<file path="config.mk">
export PLATFORM = ihp-sg13g2
export DESIGN_NAME = seq_serializer
export DESIGN_NICKNAME = d
export VERILOG_FILES = /design/src/rtl/seq_serializer.sv
export SDC_FILE = /design/constraint.sdc
export NUM_CORES = 1
export LEC_CHECK = 0
export ABC_CLOCK_PERIOD_IN_PS = 1350
export BUFFER_PORTS_ARGS = -buffer_cell sg13g2_buf_2
export CORE_MARGIN = 30
export CORE_UTILIZATION = 53
export CTS_CLUSTER_DIAMETER = 50
export DETAILED_ROUTE_END_ITERATION = 10
export HOLD_SLACK_MARGIN = 0.05
export PLACE_DENSITY = 0.78
export SLEW_MARGIN = 20
export SYNTH_ARGS = -nofsm -noshare
export SYNTH_HDL_FRONTEND = slang
export SYNTH_SLANG_ARGS = --single-unit
</file>
<file path="constraint.sdc">
create_clock -name clk -period 1.35 [get_ports clk]
set_clock_uncertainty 0.15 [all_clocks]
set_input_delay 0 -clock clk [delete_from_list [all_inputs] [get_ports clk]]
set_output_delay 0 -clock clk [all_outputs]
set_load 0.05 [all_outputs]
</file>
<file path="src/rtl/seq_serializer.sv">
// seq_serializer: parallel word in via valid/ready, MSB-first serial stream out with programmable inter-bit gap
module seq_serializer #(
    parameter int WIDTH = 16,
    parameter int LEN_W = 5,
    parameter int GAP_W = 4
) (
    input  logic             clk,
    input  logic             rst_n,
    input  logic             load_vld,
    input  logic [WIDTH-1:0] load_data,
    input  logic [LEN_W-1:0] load_len,
    input  logic [GAP_W-1:0] load_gap,
    output logic             load_rdy,
    output logic             dout,
    output logic             dout_vld,
    output logic             busy,
    output logic             done
);
    typedef enum logic [1:0] {IDLE = 2'd0, SEND = 2'd1, GAP = 2'd2} state_t;

    localparam logic [LEN_W-1:0] LEN_MAX = LEN_W'(WIDTH);

    state_t           state_q, state_d;
    logic [WIDTH-1:0] data_q, data_d;
    logic [LEN_W-1:0] idx_q, idx_d;
    logic [GAP_W-1:0] gap_q, gap_d;
    logic [GAP_W-1:0] cnt_q, cnt_d;
    logic             load_rdy_q, load_rdy_d;
    logic             dout_q, dout_d;
    logic             dout_vld_q, dout_vld_d;
    logic             busy_q, busy_d;
    logic             done_q, done_d;

    logic [LEN_W-1:0] idx_ld;
    logic [LEN_W-1:0] idx_sel;
    logic             in_bit;
    logic             q_bit;

    // Out-of-range lengths collapse to a full word; the first bit sent sits at len-1
    assign idx_ld  = ((load_len == '0) || (load_len > LEN_MAX)) ? LEN_MAX - LEN_W'(1) : load_len - LEN_W'(1);
    // Outputs are registered, so the bit selected is the one that will be on the wire next cycle
    assign idx_sel = (state_q == SEND) ? idx_q - LEN_W'(1) : idx_q;
    assign in_bit  = |(load_data & (WIDTH'(1) << idx_ld));
    assign q_bit   = |(data_q & (WIDTH'(1) << idx_sel));

    assign load_rdy = load_rdy_q;
    assign dout     = dout_q;
    assign dout_vld = dout_vld_q;
    assign busy     = busy_q;
    assign done     = done_q;

    // Next-state and next-output logic for the IDLE/SEND/GAP sequencer
    always_comb begin
        state_d    = state_q;
        data_d     = data_q;
        idx_d      = idx_q;
        gap_d      = gap_q;
        cnt_d      = cnt_q;
        load_rdy_d = 1'b0;
        dout_d     = 1'b0;
        dout_vld_d = 1'b0;
        busy_d     = 1'b1;
        done_d     = 1'b0;
        case (state_q)
            IDLE: begin
                if (load_vld) begin
                    state_d    = SEND;
                    data_d     = load_data;
                    idx_d      = idx_ld;
                    gap_d      = load_gap;
                    dout_vld_d = 1'b1;
                    dout_d     = in_bit;
                end else begin
                    load_rdy_d = 1'b1;
                    busy_d     = 1'b0;
                end
            end
            SEND: begin
                if (idx_q == '0) begin
                    state_d    = IDLE;
                    load_rdy_d = 1'b1;
                    busy_d     = 1'b0;
                    done_d     = 1'b1;
                end else begin
                    idx_d = idx_q - LEN_W'(1);
                    if (gap_q == '0) begin
                        dout_vld_d = 1'b1;
                        dout_d     = q_bit;
                    end else begin
                        cnt_d   = gap_q;
                        state_d = GAP;
                    end
                end
            end
            GAP: begin
                if (cnt_q == GAP_W'(1)) begin
                    state_d    = SEND;
                    dout_vld_d = 1'b1;
                    dout_d     = q_bit;
                end else begin
                    cnt_d = cnt_q - GAP_W'(1);
                end
            end
            default: begin
                state_d    = IDLE;
                data_d     = '0;
                idx_d      = '0;
                gap_d      = '0;
                cnt_d      = '0;
                load_rdy_d = 1'b1;
                busy_d     = 1'b0;
            end
        endcase
    end

    // State and output registers; reset aborts any word in flight
    always_ff @(posedge clk or negedge rst_n) begin
        if (!rst_n) begin
            state_q    <= IDLE;
            data_q     <= '0;
            idx_q      <= '0;
            gap_q      <= '0;
            cnt_q      <= '0;
            load_rdy_q <= 1'b1;
            dout_q     <= 1'b0;
            dout_vld_q <= 1'b0;
            busy_q     <= 1'b0;
            done_q     <= 1'b0;
        end else begin
            state_q    <= state_d;
            data_q     <= data_d;
            idx_q      <= idx_d;
            gap_q      <= gap_d;
            cnt_q      <= cnt_d;
            load_rdy_q <= load_rdy_d;
            dout_q     <= dout_d;
            dout_vld_q <= dout_vld_d;
            busy_q     <= busy_d;
            done_q     <= done_d;
        end
    end
endmodule
</file>
# --- After elaboration in Yosys (flattened, before gate mapping) ---
# Index checks and enable logic that the tools add are counted.
word_totals:
  ff_bits: 36
  latch_bits: 0
  ramBits: 0
  romBits: 0
  inputBits: 28
  out_inout_bits: 5
  elab_cells: 76
  n_memories: 0
op_classes:
  addsub: 3
  multipliers: 0
  div_mod_pow: 0
  magnitude_cmp: 1
  n_eq_ne: 9
  n_shift: 2
  n_mux: 34
  bitwise_logic: 5
  n_reduce_logical: 12
ops:
  columns: ["operator", "n"]
  rows:
  - ["AND 16 bit", 2]
  - ["case mux 16 bit (2 select lines)", 1]
  - ["OR reduction 16 bit", 2]
  - ["<< shifter 1 x 5 -> 16 bit, first input constant", 2]
  - ["two-way mux 5 bit", 4]
  - ["two-way mux 16 bit", 1]
  - ["two-way mux 4 bit", 4]
  - ["case mux 5 bit (3 select lines)", 1]
  - ["two-way mux 1 bit", 12]
  - ["case mux 1 bit (3 select lines)", 4]
  - ["case mux 4 bit (3 select lines)", 1]
  - ["logical NOT 5 bit", 2]
  - ["inequality test 2 bit, second input constant", 5]
  - ["subtractor 5 x 1 -> 5 bit, second input constant", 2]
  - ["two-way mux 2 bit", 4]
  - ["case mux 4 bit (2 select lines)", 1]
  - ["case mux 2 bit (3 select lines)", 1]
  - ["AND reduction 3 bit", 2]
  - ["greater-than comparator 5 bit, second input constant", 1]
  - ["equality test 4 x 1 -> 1 bit, second input constant", 1]
  - ["logical NOT 4 bit", 1]
  - ["AND reduction 4 bit", 1]
  - ["subtractor 4 x 1 -> 4 bit, second input constant", 1]
  - ["inequality test 3 bit, second input constant", 1]
  - ["7 further kinds", 9]

# --- Longest topological paths before layout ---
# Gate-level depths: netlist of the first run.
depth:
  word_depth: 8
  depth_mapped: 10
  ltp_nobuf: 7

# --- Worst setup path before layout of the first run ---
# Ideal clock, no wire load.
synth_path:
  path_type: "register to register"
  from: "reg state_q[0]"
  to: "reg dout_q, in the netlist dout"
  setup_ns: 0.117
  t_arrival_ns: 1.036
  required_time_ns: 1.083
  path_slack_ns: 0.047
  path_stages_with_launch: 10
  path_buffers: 2
  period_less_slack_ns: 1.303
  cell_sequence: "dfrbpq_1 > buf_16 > nor2b_2 > buf_8 > nand3_1 > a21o_1 > a21oi_1 > nor3_1 > a221oi_1 > a21o_1"
synth_via:
  elab_chain_cells: 8
  word_cells_on_any_way: 11
  cone_classes: "2 x eq/ne; 1 x shift; 5 x mux; 1 x bitwise; 2 x reduce/logical"
synth_rtl:
  columns: ["element", "line", "rtl"]
  rows:
  - ["start, declared", "23", "state_t state_q, state_d;"]
  - ["start signal, assigned", "130", "state_q <= state_d;"]
  - ["equality test 2 x 1 -> 1 bit", "42, 64", null]
  - ["two-way mux 5 bit", "42", "assign idx_sel = (state_q == SEND) ? idx_q - LEN_W'(1) : idx_q;"]
  - ["<< shifter 1 x 5 -> 16 bit", "44", "assign q_bit = |(data_q & (WIDTH'(1) << idx_sel));"]
  - ["AND 16 bit", "44", null]
  - ["OR reduction 16 bit", "44", null]
  - ["two-way mux 1 bit", "86", "if (gap_q == '0) begin"]
  - ["two-way mux 1 bit", "79", "if (idx_q == '0) begin"]
  - ["case mux 1 bit (3 select lines) (*)", "64", "case (state_q)"]
  - ["via dout_d", "29", "logic dout_q, dout_d;"]
  - ["end signal, assigned", "136", "dout_q <= dout_d;"]
  - ["end, declared", "29", null]
# The timed path passes the listed nets; every way through them passes the cells marked *.
# A chain may end at the register's enable or synchronous reset.

# --- Worst setup path in the final report of the first run ---
# Ends and elaborated chain as after synthesis.

==> impl_results.md, run 1 <==
- Core box area: roughly 7600 sq um
- Number of global-route vias before repair: around 2300
- CP Launch Type: flop
- First drt pass iteration count: 4
- Top FF cell, synth: dfrbpq_1
- Placed Cells: approximately 320
- Wire length per cell: approximately 25 um
- DRC Markers: 0
- Status: finished with violations
- Area growth syn-to-layout: 24.8%
- Worst Hold Class: input pin to flop
- Clk root buf: buf_4
- GPL Wtd Cong: 0.510
- Diodes inserted: 0
- Post-route total power: approximately 5.0 mW
- Violated checks: setup timing
- Endpoints failing hold: 0
- Leak: 194 nW
- Max Root-Sink Buffers: 2
- Total Neg Setup Slack: -0.00700 ns
- Final net count: 395
- Netlist cell types: 37
- Hpwl dp: 6650 um
- Routed wl Metal4: about 660 um
- Critical Path RT: around 1.3 ns
- CTS tree: built
- First-pass GRT wire length: approximately 14000 um
- Num tapcells: 0
- First DRT Iteration DRCs: approximately 180
- Worst setup margin: -0.00700 ns
- Worst-path cell chain: nor2b_2, buf_2, nand2_2, o21ai_1, a22oi_1, a21o_1, a221oi_1, a21o_1
- Post-route clock period utilization: 1.01
- Critical path class: flop to flop
- Final hold slack: 0.103 ns
- Final setup fails: 1
- H-tree Lvls: 3
- Pwr dens: 960 nW/um^2
- Sequential area share after synthesis: 0.427
- Final Instance Area: 5160 sq um
- Cells after synthesis: about 270
- Remaining antenna violation count after routing: 0
- Length of routed Metal3 wiring: approximately 3700 um
- Ys Warns: 1
- I/O Buffers: 32
- Die footprint: around 22000 sq um
- Vias/cell: about 6.3
- Max Clk Rate: 0.737 GHz
- Row count: 23
- Commonest non-fill, non-tap cell in the layout: buf_2
- Post-layout util: 0.676
- Die width: 148 um
- Worst Tran Pin Value: around 0.27 ns
- Share of layout cells above drive strength 1: 0.206
- Max-slew headroom: 0.894
- GR Overflow Total: 0
- Top Metal Used: Metal4
- VDD IR-drop max: approximately 11 mV
- Post-synth net total: a little under 300
- Final non-filler cell total: about 370
- Syn_area_per_cell: between 15 and 20 sq um
- Clock slew at reported path FFs: 0.04 ns
- Post-DP Area: between 4000 and 5000 sq um
- GR Util All Layers: 0.0568
- Commonest non-fill, non-tap cells in the layout: buf_2, buf_1, inv_1
- TritonCTS Buffers: 9
- Number of synthesized register bits: 36
- Metal2 WL: between 4000 and 5000 um
- Most frequent CP cell: a21o_1
- Worst skew pair latency: about 0.22 ns
- Period minus WS final: 1.36 ns
- Largest stage delay, worst path: roughly 0.19 ns
- Antenna violations before repair: 0
- Max Cap Viol: 0
- Clock sink total: 36
- Initial Util: 0.541
- Slowest-stage cell, CP: dfrbpq_1
- Die H: 148 um
- Crit end category: flop
- Unrepaired setup endpoints after global routing: yes
- Synth Cell Area: between 4000 and 5000 sq um
- CP arrival: between 1 and 1.5 ns
- Dpl ws: -0.0272 ns
- Largest net degree at the start of global routing: 9
- Boundary pin count: 33
- Vias post-DR: around 2300
- Max-fanout violation count: 0
- Final wirelength: roughly 9000 um
- Worst-path fanout max: 4
- Max-slew violations: 0
[layer usage]
layer	up-vias	GRT usage
Metal2	1058	0.145
Metal3	106	0.0851
Metal5	-	0
Metal4	0	0.00413
Metal1	1168	-
[worst max-delay path: cells and delay by family, from the launching register on]
kind                   cells  cell delay (ns)
AOI/OAI and AO/OA          5             0.58
DFF                        1             0.19
buffers and inverters      1             0.12
and+or+nand+nor            2             0.21
[path summary, 6_finish.rpt]
kind	endpoint	slack, ns	startpoint	depth (start not counted)
setup / recovery	dout	-0.007	state_q[0]	8
min in group asynchronous	gap_q[1]	0.24	rst_n	2
setup reg to reg	dout	-0.007	state_q[0]	8
max in group asynchronous	data_q[11]	0.51	rst_n	3
hold reg to reg	data_q[13]	0.16	data_q[13]	2
hold / removal	idx_q[2]	0.10	load_len[2]	5
[layout make-up]
type | count | area, sq um
clock inverter | 4 | 21.8
fill | 361 | 2480
clock buffer | 9 | 131
timing repair buffer | 111 | 1170
inverter | 33 | 180
multi-input combinational | 176 | 1890
sequential | 36 | 1770
[synth_stat cells, drive strengths merged, types with 3 or more instances]
cell type | instances | area share
inv | 33 | 0.043
nor3 | 9 | 0.022
nand3 | 10 | 0.022
dfrbpq | 36 | 0.43
a21oi | 15 | 0.034
nand2b | 7 | 0.018
mux2 | 7 | 0.031
a221oi | 8 | 0.028
nor4 | 3 | 0.011
o21ai | 21 | 0.046
nand4 | 3 | 0.0079
buf | 20 | 0.082
nor2b | 8 | 0.018
a22oi | 29 | 0.076
nand2 | 10 | 0.018
nor2 | 22 | 0.040
a21o | 7 | 0.022
and2 | 4 | 0.0088
[registers in the layout, summed over array words and instances, names as in the netlist]
name	cells
idx_q	5
data_q	16
load_rdy	1
gap_q	4
dout	1
done	1
busy	1
state_q	2
dout_vld	1
cnt_q	4
[power breakdown]
| part | internal [mW] | switching, mW |
|---|---|---|
| combinational | 0.951 | 1.17 |
| sequential | 2.10 | 0.232 |
| clock | 0.253 | 0.242 |
[timing repair]
item	4_1_cts	5_1_grt
cloned	0	0
hold buffers	24	0
resized for setup	3	15
endpoints found under the hold margin	28	0
pin swaps	4	5
setup endpoints to repair	1	23
setup buffers	1	9
[cells by family (layout without fill, tap and decap cells)]
| group | after synthesis | in the layout | synth area share |
|---|---|---|---|
| AO/OA/AOI/OAI | 80 | 80 | 0.206 |
| AND/OR/NAND/NOR | 86 | 86 | 0.195 |
| buffers and inverters | 53 | 157 | 0.125 |
| multiplexers | 8 | 8 | 0.0399 |
| flip-flops | 36 | 36 | 0.427 |
| XOR/XNOR | 2 | 2 | 0.00702 |
No activity file was read; power rests on OpenSTA's default activity.
==> inputs of run 2 (changes only) <==
--- a/config.mk
+++ b/config.mk
@@ -5,10 +5,11 @@
 export SDC_FILE = /design/constraint.sdc
 export NUM_CORES = 1
 export LEC_CHECK = 0
-export ABC_CLOCK_PERIOD_IN_PS = 1350
+export ABC_AREA = 1
+export ABC_CLOCK_PERIOD_IN_PS = 1100
 export BUFFER_PORTS_ARGS = -buffer_cell sg13g2_buf_2
 export CORE_MARGIN = 30
-export CORE_UTILIZATION = 53
+export CORE_UTILIZATION = 52
 export CTS_CLUSTER_DIAMETER = 50
 export DETAILED_ROUTE_END_ITERATION = 10
 export HOLD_SLACK_MARGIN = 0.05
==> constraint.sdc (replaced) <==
create_clock -name clk -period 1.1 [get_ports clk]
set_clock_uncertainty 0.15 [all_clocks]
set_input_delay 0 -clock clk [delete_from_list [all_inputs] [get_ports clk]]
set_output_delay 0 -clock clk [all_outputs]
set_load 0.05 [all_outputs]
==> run 2 against run 1 <==
Compared with the run above:
- the run still ends with setup timing unresolved
- synthesized cell count grew 9.4%
- count of clock-buffer cells in the layout unchanged
- via count is 5.6% higher
- utilization is 8.6 points higher
- synthesized area shrank 7.9%
- hold slack lost 0.014 ns
- sequential power is 17% higher
- register-to-register slack got worse by 0.20 ns
- power grew 23%
- fmax grew 3.9%
- critical endpoint is now cnt_q[2]
- largest cell class unchanged
==> impl_results.md, run 2 <==
- Max-fanout violation count: 0 (unchanged)
- Area leader, netlist: dfrbpq_1
- Max-slew violations: 0 (unchanged)
- Share of the synthesized area in the top cell type: 0.463 (+0.0365)
- Max Clk Rate: 0.766 GHz (+3.9%)
- Core box area: 7070 sq um (-7.5%)
- First-pass GRT wire length: 15400 um (+8.3%)
- VDD IR-drop max: 11.2 mV (+0.95%)
- CP startpoint: state_q[1]
- Number of synthesized register bits: 36 (unchanged)
- Vias post-DR: 2462 (+5.6%)
- Die H: 146 um (-1.9%)
- RR Startpoint: state_q[1]
- Clock sink total: 36 (unchanged)
- Initial Util: 0.539 (-0.00242)
- Period minus WS final: 1.31 ns (-0.0507 ns)
- Top FF cell, synth: dfrbpq_1
- Max Cap Viol: 0 (unchanged)
- Row count: 22 (-4.3%)
- Vias/cell: 5.73 (-9.4%)
- Diodes inserted: 0 (unchanged)
- GR Util All Layers: 0.0631 (+0.00636)
- HP Start: load_len[2]
- Worst skew pair latency: 0.22 ns (about the same)
- Ys Warns: 1 (unchanged)
- Worst Hold Class: input pin to flop
- CP arrival: 1.25 ns (-0.07 ns)
- Boundary pin count: 33 (unchanged)
- Endpoints failing hold: 0 (unchanged)
- First DRT Iteration DRCs: 274 (+56%)
- GPL Wtd Cong: 0.544 (+6.6%)
- Cells after synthesis: 290 (+9.4%)
- Final setup fails: 33 (+32)
- Worst setup margin: -0.206 ns (-0.199 ns)
- Clk root buf: buf_4
- Antenna violations before repair: 0 (unchanged)
- Critical path class: flop to flop
- CP Launch Type: flop
- CTS tree: built
- Commonest non-fill, non-tap cells in the layout: buf_1, nand2_1, inv_1
- Post-synth net total: 318 (+8.5%)
- GR Overflow Total: 0 (unchanged)
- Num tapcells: 0 (unchanged)
- Pwr dens: 1140 nW/um^2 (+18%)
- Wire length per cell: 22.9 um (-8.2%)
- Die footprint: 21200 sq um (-3.7%)
- Post-route clock period utilization: 1.19 (+0.182)
- Netlist cell types: 25 (-32%)
- Final hold slack: 0.0887 ns (-0.0144 ns)
- Reg2reg setup slack: -0.21 ns (-0.20 ns)
- Largest net degree at the start of global routing: 9 (unchanged)
- Commonest non-fill, non-tap cell in the layout: buf_1
- Worst Tran Pin Value: 0.237 ns (-0.0293 ns)
- Unrepaired setup endpoints after global routing: yes
- Top reg by flops: data_q
- Area growth syn-to-layout: 41.3%
- Final Instance Area: 5380 sq um (+4.3%)
- Remaining antenna violation count after routing: 0 (unchanged)
- Die width: 146 um (-1.9%)
- Violated checks: setup timing
- Crit end category: flop
- Max-slew headroom: 0.905 (+0.0117)
- First drt pass iteration count: 4 (unchanged)
- I/O Buffers: 32 (unchanged)
- Final wirelength: 9840 um (+7.0%)
- Clock slew at reported path FFs: 0.04 ns (about the same)
- Hpwl dp: 6810 um (+2.5%)
- Number of global-route vias before repair: 2391 (+3.1%)
- Placed Cells: 381 (+18%)
- Synth Cell Area: 3810 sq um (-7.9%)
- H-tree Lvls: 3 (unchanged)
- Share of layout cells above drive strength 1: 0.242 (+0.0359)
- Final non-filler cell total: 430 (+17%)
- Top post-synthesis cells by area: dfrbpq_1, nand2_1, o21ai_1, nand3_1, inv_1
- Leak: 150 nW (-23%)
- Worst-path fanout max: 8 (+4)
- Top flop regs: data_q (16), idx_q (5)
- Post-DP Area: 4540 sq um (+1.5%)
- DRC Markers: 0 (unchanged)
- TritonCTS Buffers: 9 (unchanged)
- Final net count: 456 (+15%)
- Largest register FFs: 16 (unchanged)
- Synth cell count leaders: nand2_1, inv_1, dfrbpq_1, o21ai_1, nand3_1
- Syn_area_per_cell: 13.1 sq um (-16%)
- Critical Path RT: 1.05 ns (-0.26 ns)
- Top-count cell post-synth: nand2_1
- Sequential area share after synthesis: 0.463 (+0.0365)
- Max Root-Sink Buffers: 2 (unchanged)
- Status: finished with violations
[run 2: worst paths after layout]
check	to	cells past startpoint
worst max-delay path	cnt_q[2]	10
worst min-delay path	idx_q[2]	5
worst max register to register	cnt_q[2]	10
worst min register to register	idx_q[4]	2
max in group asynchronous	data_q[15]	3
min in group asynchronous	gap_q[0]	2
[run 2: final cells by class]
type	instances	area, sq um
Clock inverter	4	21.8
Sequential cell	36	1770
Clock buffer	9	131
Inverter	46	274
Fill cell	292	1680
Multi-Input combinational cell	203	1850
Timing Repair Buffer	132	1330
[run 2: cells by family after synthesis]
group | after synthesis | share of synthesized area
and+or+nand+nor | 151 | 0.320
buffers and inverters | 51 | 0.0834
AOI/OAI and AO/OA | 50 | 0.126
DFF | 36 | 0.463
xor gates and xnor gates | 2 | 0.00762
[run 2: where the power goes]
part           internal [mW]  total [mW]  switching, mW
combinational           1.15        2.77           1.62
clock                  0.311       0.629          0.318
sequential              2.50        2.72          0.215
total                   3.97        6.12           2.15
[run 2: critical path, stage by stage, from the launching register on]
cell	delay, ns
dfrbpq_2	0.20
inv_4	0.03
nand2_2	0.11
buf_8	0.11
nor4_2	0.14
buf_2	0.13
nor3_2	0.04
nand2_2	0.09
buf_1	0.09
nand2_1	0.05
o21ai_1	0.04
[run 2: layer usage]
metal,part of all wire,routed length (um),GRT usage
Metal5,0.0030,30,0
Metal4,0.089,876,0.00503
Metal3,0.42,4180,0.0970
Metal2,0.48,4750,0.158
[run 2: repair_timing]
action,4_1_cts,5_1_grt
endpoints found under the setup margin,35,35
endpoints found under the hold margin,31,0
hold buffers,23,0
pin swaps,5,6
resized for setup,39,11
setup buffers,9,5
[run 2: metrics by stage]
stage / utilization / setup slack (ns) / power, mW / setup TNS, ns
after detailed placement: 0.643 / -0.258 / 4.86 / -3.24
after global routing: 0.762 / -0.263 / 6.46 / -4.01
after CTS: 0.753 / -0.154 / 5.92 / -1.21
final: 0.762 / -0.206 / 6.12 / -1.95
after global placement: 0.643 / -0.165 / 4.80 / -2.09
after floorplan: - / -0.0617 / 4.04 / -0.143
==> inputs of run 3 (changes only) <==
--- a/config.mk
+++ b/config.mk
@@ -7,13 +7,12 @@
 export LEC_CHECK = 0
 export ABC_AREA = 1
 export ABC_CLOCK_PERIOD_IN_PS = 1100
-export BUFFER_PORTS_ARGS = -buffer_cell sg13g2_buf_2
+export BUFFER_PORTS_ARGS = -buffer_cell sg13g2_buf_1
 export CORE_MARGIN = 30
-export CORE_UTILIZATION = 52
+export CORE_UTILIZATION = 35
 export CTS_CLUSTER_DIAMETER = 50
 export DETAILED_ROUTE_END_ITERATION = 10
 export HOLD_SLACK_MARGIN = 0.05
-export PLACE_DENSITY = 0.78
 export SLEW_MARGIN = 20
 export SYNTH_ARGS = -nofsm -noshare
 export SYNTH_HDL_FRONTEND = slang
==> run 3 against run 2 <==
Compared with the run above:
- the run still ends with setup timing unresolved
- routed wire length down 3.0%
- count of clock-buffer cells in the layout rose by 3
- fmax increased by 0.15%
- power rose by 1.9%
- critical path type unchanged
- largest power group unchanged
==> impl_results.md, run 3 (synthesized netlist as in run 2, its figures left out) <==
- Status: finished with violations
- Violated checks: setup timing
- GR Overflow Total: 0 (unchanged)
- Crit end category: flop
- Antenna violations before repair: 0 (unchanged)
- Max-fanout violation count: 0 (unchanged)
- VDD IR-drop max: 13.6 mV (+21%)
- Buffers & Inverters on Critical Path: 3 (-1)
- Critical path class: flop to flop
- Area growth syn-to-layout: 44.4%
- First DRT Iteration DRCs: 213 (-22%)
- Grt peak-use layer: Metal2
- Final wirelength: 9540 um (-3.0%)
- Max-slew headroom: 0.908 (+0.00218)
- Worst-path fanout max: 8 (unchanged)
- Top reg by flops: data_q
- Wire length per cell: 21.4 um (-6.5%)
- Final net count: 469 (+2.9%)
- Vias/cell: 5.50 (-3.9%)
- Die H: 164 um (+13%)
- Core box area: 10600 sq um (+50%)
- Initial Util: 0.360 (-0.179)
- CP Launch Type: flop
- Post-route total power: 6.23 mW (+1.9%)
- CTS tree: built
- Share of layout cells above drive strength 1: 0.161 (-0.0804)
- Pwr dens: 1130 nW/um^2 (-0.22%)
- Num tapcells: 0 (unchanged)
- Remaining antenna violation count after routing: 0 (unchanged)
- Commonest non-fill, non-tap cells in the layout: buf_1, nand2_1, inv_1
- Row count: 27 (+23%)
- Endpoints failing hold: 0 (unchanged)
- Number of global-route vias before repair: 2344 (-2.0%)
- Max Clk Rate: 0.767 GHz (+0.15%)
- Metal3 Track Usage GR: 0.0731 (-0.0239)
- I/O Buffers: 32 (unchanged)
- Vias post-DR: 2454 (-0.32%)
- Worst-path cell chain: nor2_2, buf_1, nand3_1, inv_2, nand2_2, nor2_2, inv_2, nand2_2, nor2b_1, a22oi_1
- Post-route clock period utilization: 1.19 (-0.00184)
- Period minus WS final: 1.30 ns (-0.00202 ns)
- GR Util All Layers: 0.0483 (-0.0149)
- Slowest-stage cell, CP: dfrbpq_2
- H-tree Lvls: 3 (unchanged)
- Die footprint: 27000 sq um (+27%)
- Commonest non-fill, non-tap cell in the layout: buf_1
- First-pass GRT wire length: 14500 um (-5.5%)
- Largest register FFs: 16 (unchanged)
- Post-DP Area: 4600 sq um (+1.2%)
- Largest net degree at the start of global routing: 9 (unchanged)
- Worst setup margin: -0.204 ns (+0.00202 ns)
- Worst Tran Pin Value: 0.232 ns (-0.00548 ns)
- Clk root buf: buf_4
- Worst Hold Class: input pin to flop
- Boundary pin count: 33 (unchanged)
- First drt pass iteration count: 4 (unchanged)
- Dpl ws: -0.187 ns (+0.0711 ns)
- Diodes inserted: 0 (unchanged)
- GPL Wtd Cong: 0.511 (-6.2%)
- Critical Path RT: 1.04 ns (about the same)
- Top flop regs: data_q (16), idx_q (5)
- Hpwl dp: 7130 um (+4.7%)
- DRC Markers: 0 (unchanged)
- Final Instance Area: 5500 sq um (+2.2%)
- CP top delay family: simple AND/OR/NAND/NOR gates
- Worst skew pair latency: 0.23 ns (about the same)
- Metal4 GRT Util: 0 (-0.00503)
- Max Root-Sink Buffers: 2 (unchanged)
- TritonCTS Buffers: 9 (unchanged)
- Unrepaired setup endpoints after global routing: yes
- Metal2 GRT Util: 0.126 (-0.0319)
- Clock sink total: 36 (unchanged)
- Largest stage delay, worst path: 0.21 ns (about the same)
- CP arrival: 1.25 ns (about the same)
- Max-slew violations: 0 (unchanged)
- Max Cap Viol: 0 (unchanged)
- Clock slew at reported path FFs: 0.04 ns (about the same)
- Final setup fails: 26 (-21%)
- Leak: 345 nW (+130%)
- Die width: 164 um (+13%)
run 3: changes by cell type in the layout (fill, tap and decap cells not counted), moves of 2 or more:
| cell | before | now |
|---|---|---|
| buf_4 | 10 | 13 |
| a21oi_1 | 7 | 5 |
| nor2_2 | 7 | 12 |
| nor2_1 | 19 | 14 |
| buf_2 | 41 | 5 |
| nand2_2 | 25 | 16 |
| nand2_1 | 52 | 61 |
| a21oi_2 | 2 | 4 |
| buf_8 | 5 | 8 |
| buf_1 | 62 | 108 |
run 3: report_power, final:
part	switching [mW]	internal (mW)	total (mW)
combinational	1.64	1.24	2.88
clock	0.328	0.341	0.669
sequential	0.189	2.50	2.69
run 3: cell type report:
type / instances / area, sq um
Sequential cell: 36 / 1770
Multi-Input combinational cell: 203 / 1840
Timing Repair Buffer: 145 / 1430
Clock inverter: 4 / 21.8
Clock buffer: 12 / 152
Inverter: 46 / 279
Fill cell: 646 / 5080
run 3: through the flow:
step	setup TNS [ns]	std cells	hold WS, ns	util
detailed placement	-3.23	387	0.0227	0.434
finish	-2.23	446	0.130	0.520
floorplan	-0.143	290	-0.0530	-
global placement	-2.87	387	0.0183	0.434
CTS	-3.21	437	0.0832	0.505
global route	-4.41	446	0.139	0.520
run 3: metal layers:
layer   wire length [um]  share of wire
Metal2              5100           0.53
Metal3              3950           0.41
Metal4               485          0.051
Metal5                 0              0
run 3: repair_timing:
item | CTS | global route
gates resized for setup | 30 | 16
endpoints found under the setup margin | 34 | 35
pin swaps | 17 | 12
endpoints found under the hold margin | 30 | 0
hold buffers | 23 | 0
cloned | 0 | 0
setup buffers | 13 | 14
run 3: path summary, 6_finish.rpt:
check	from	depth (start not counted)	slack, ns	to
max	idx_q[0]	10	-0.20	idx_q[3]
min	load_len[3]	6	0.13	idx_q[3]
max reg2reg	idx_q[0]	10	-0.20	idx_q[3]
min reg2reg	idx_q[4]	2	0.14	idx_q[4]
max in group asynchronous	rst_n	4	0.21	data_q[5]
min in group asynchronous	rst_n	2	0.29	cnt_q[3]
run 3: worst register-to-register path, stage by stage, from the launching register on:
cell	delay [ns]
dfrbpq_2	0.21
nor2_2	0.10
buf_1	0.09
nand3_1	0.13
inv_2	0.07
nand2_2	0.07
nor2_2	0.07
inv_2	0.05
nand2_2	0.10
nor2b_1	0.06
a22oi_1	0.08
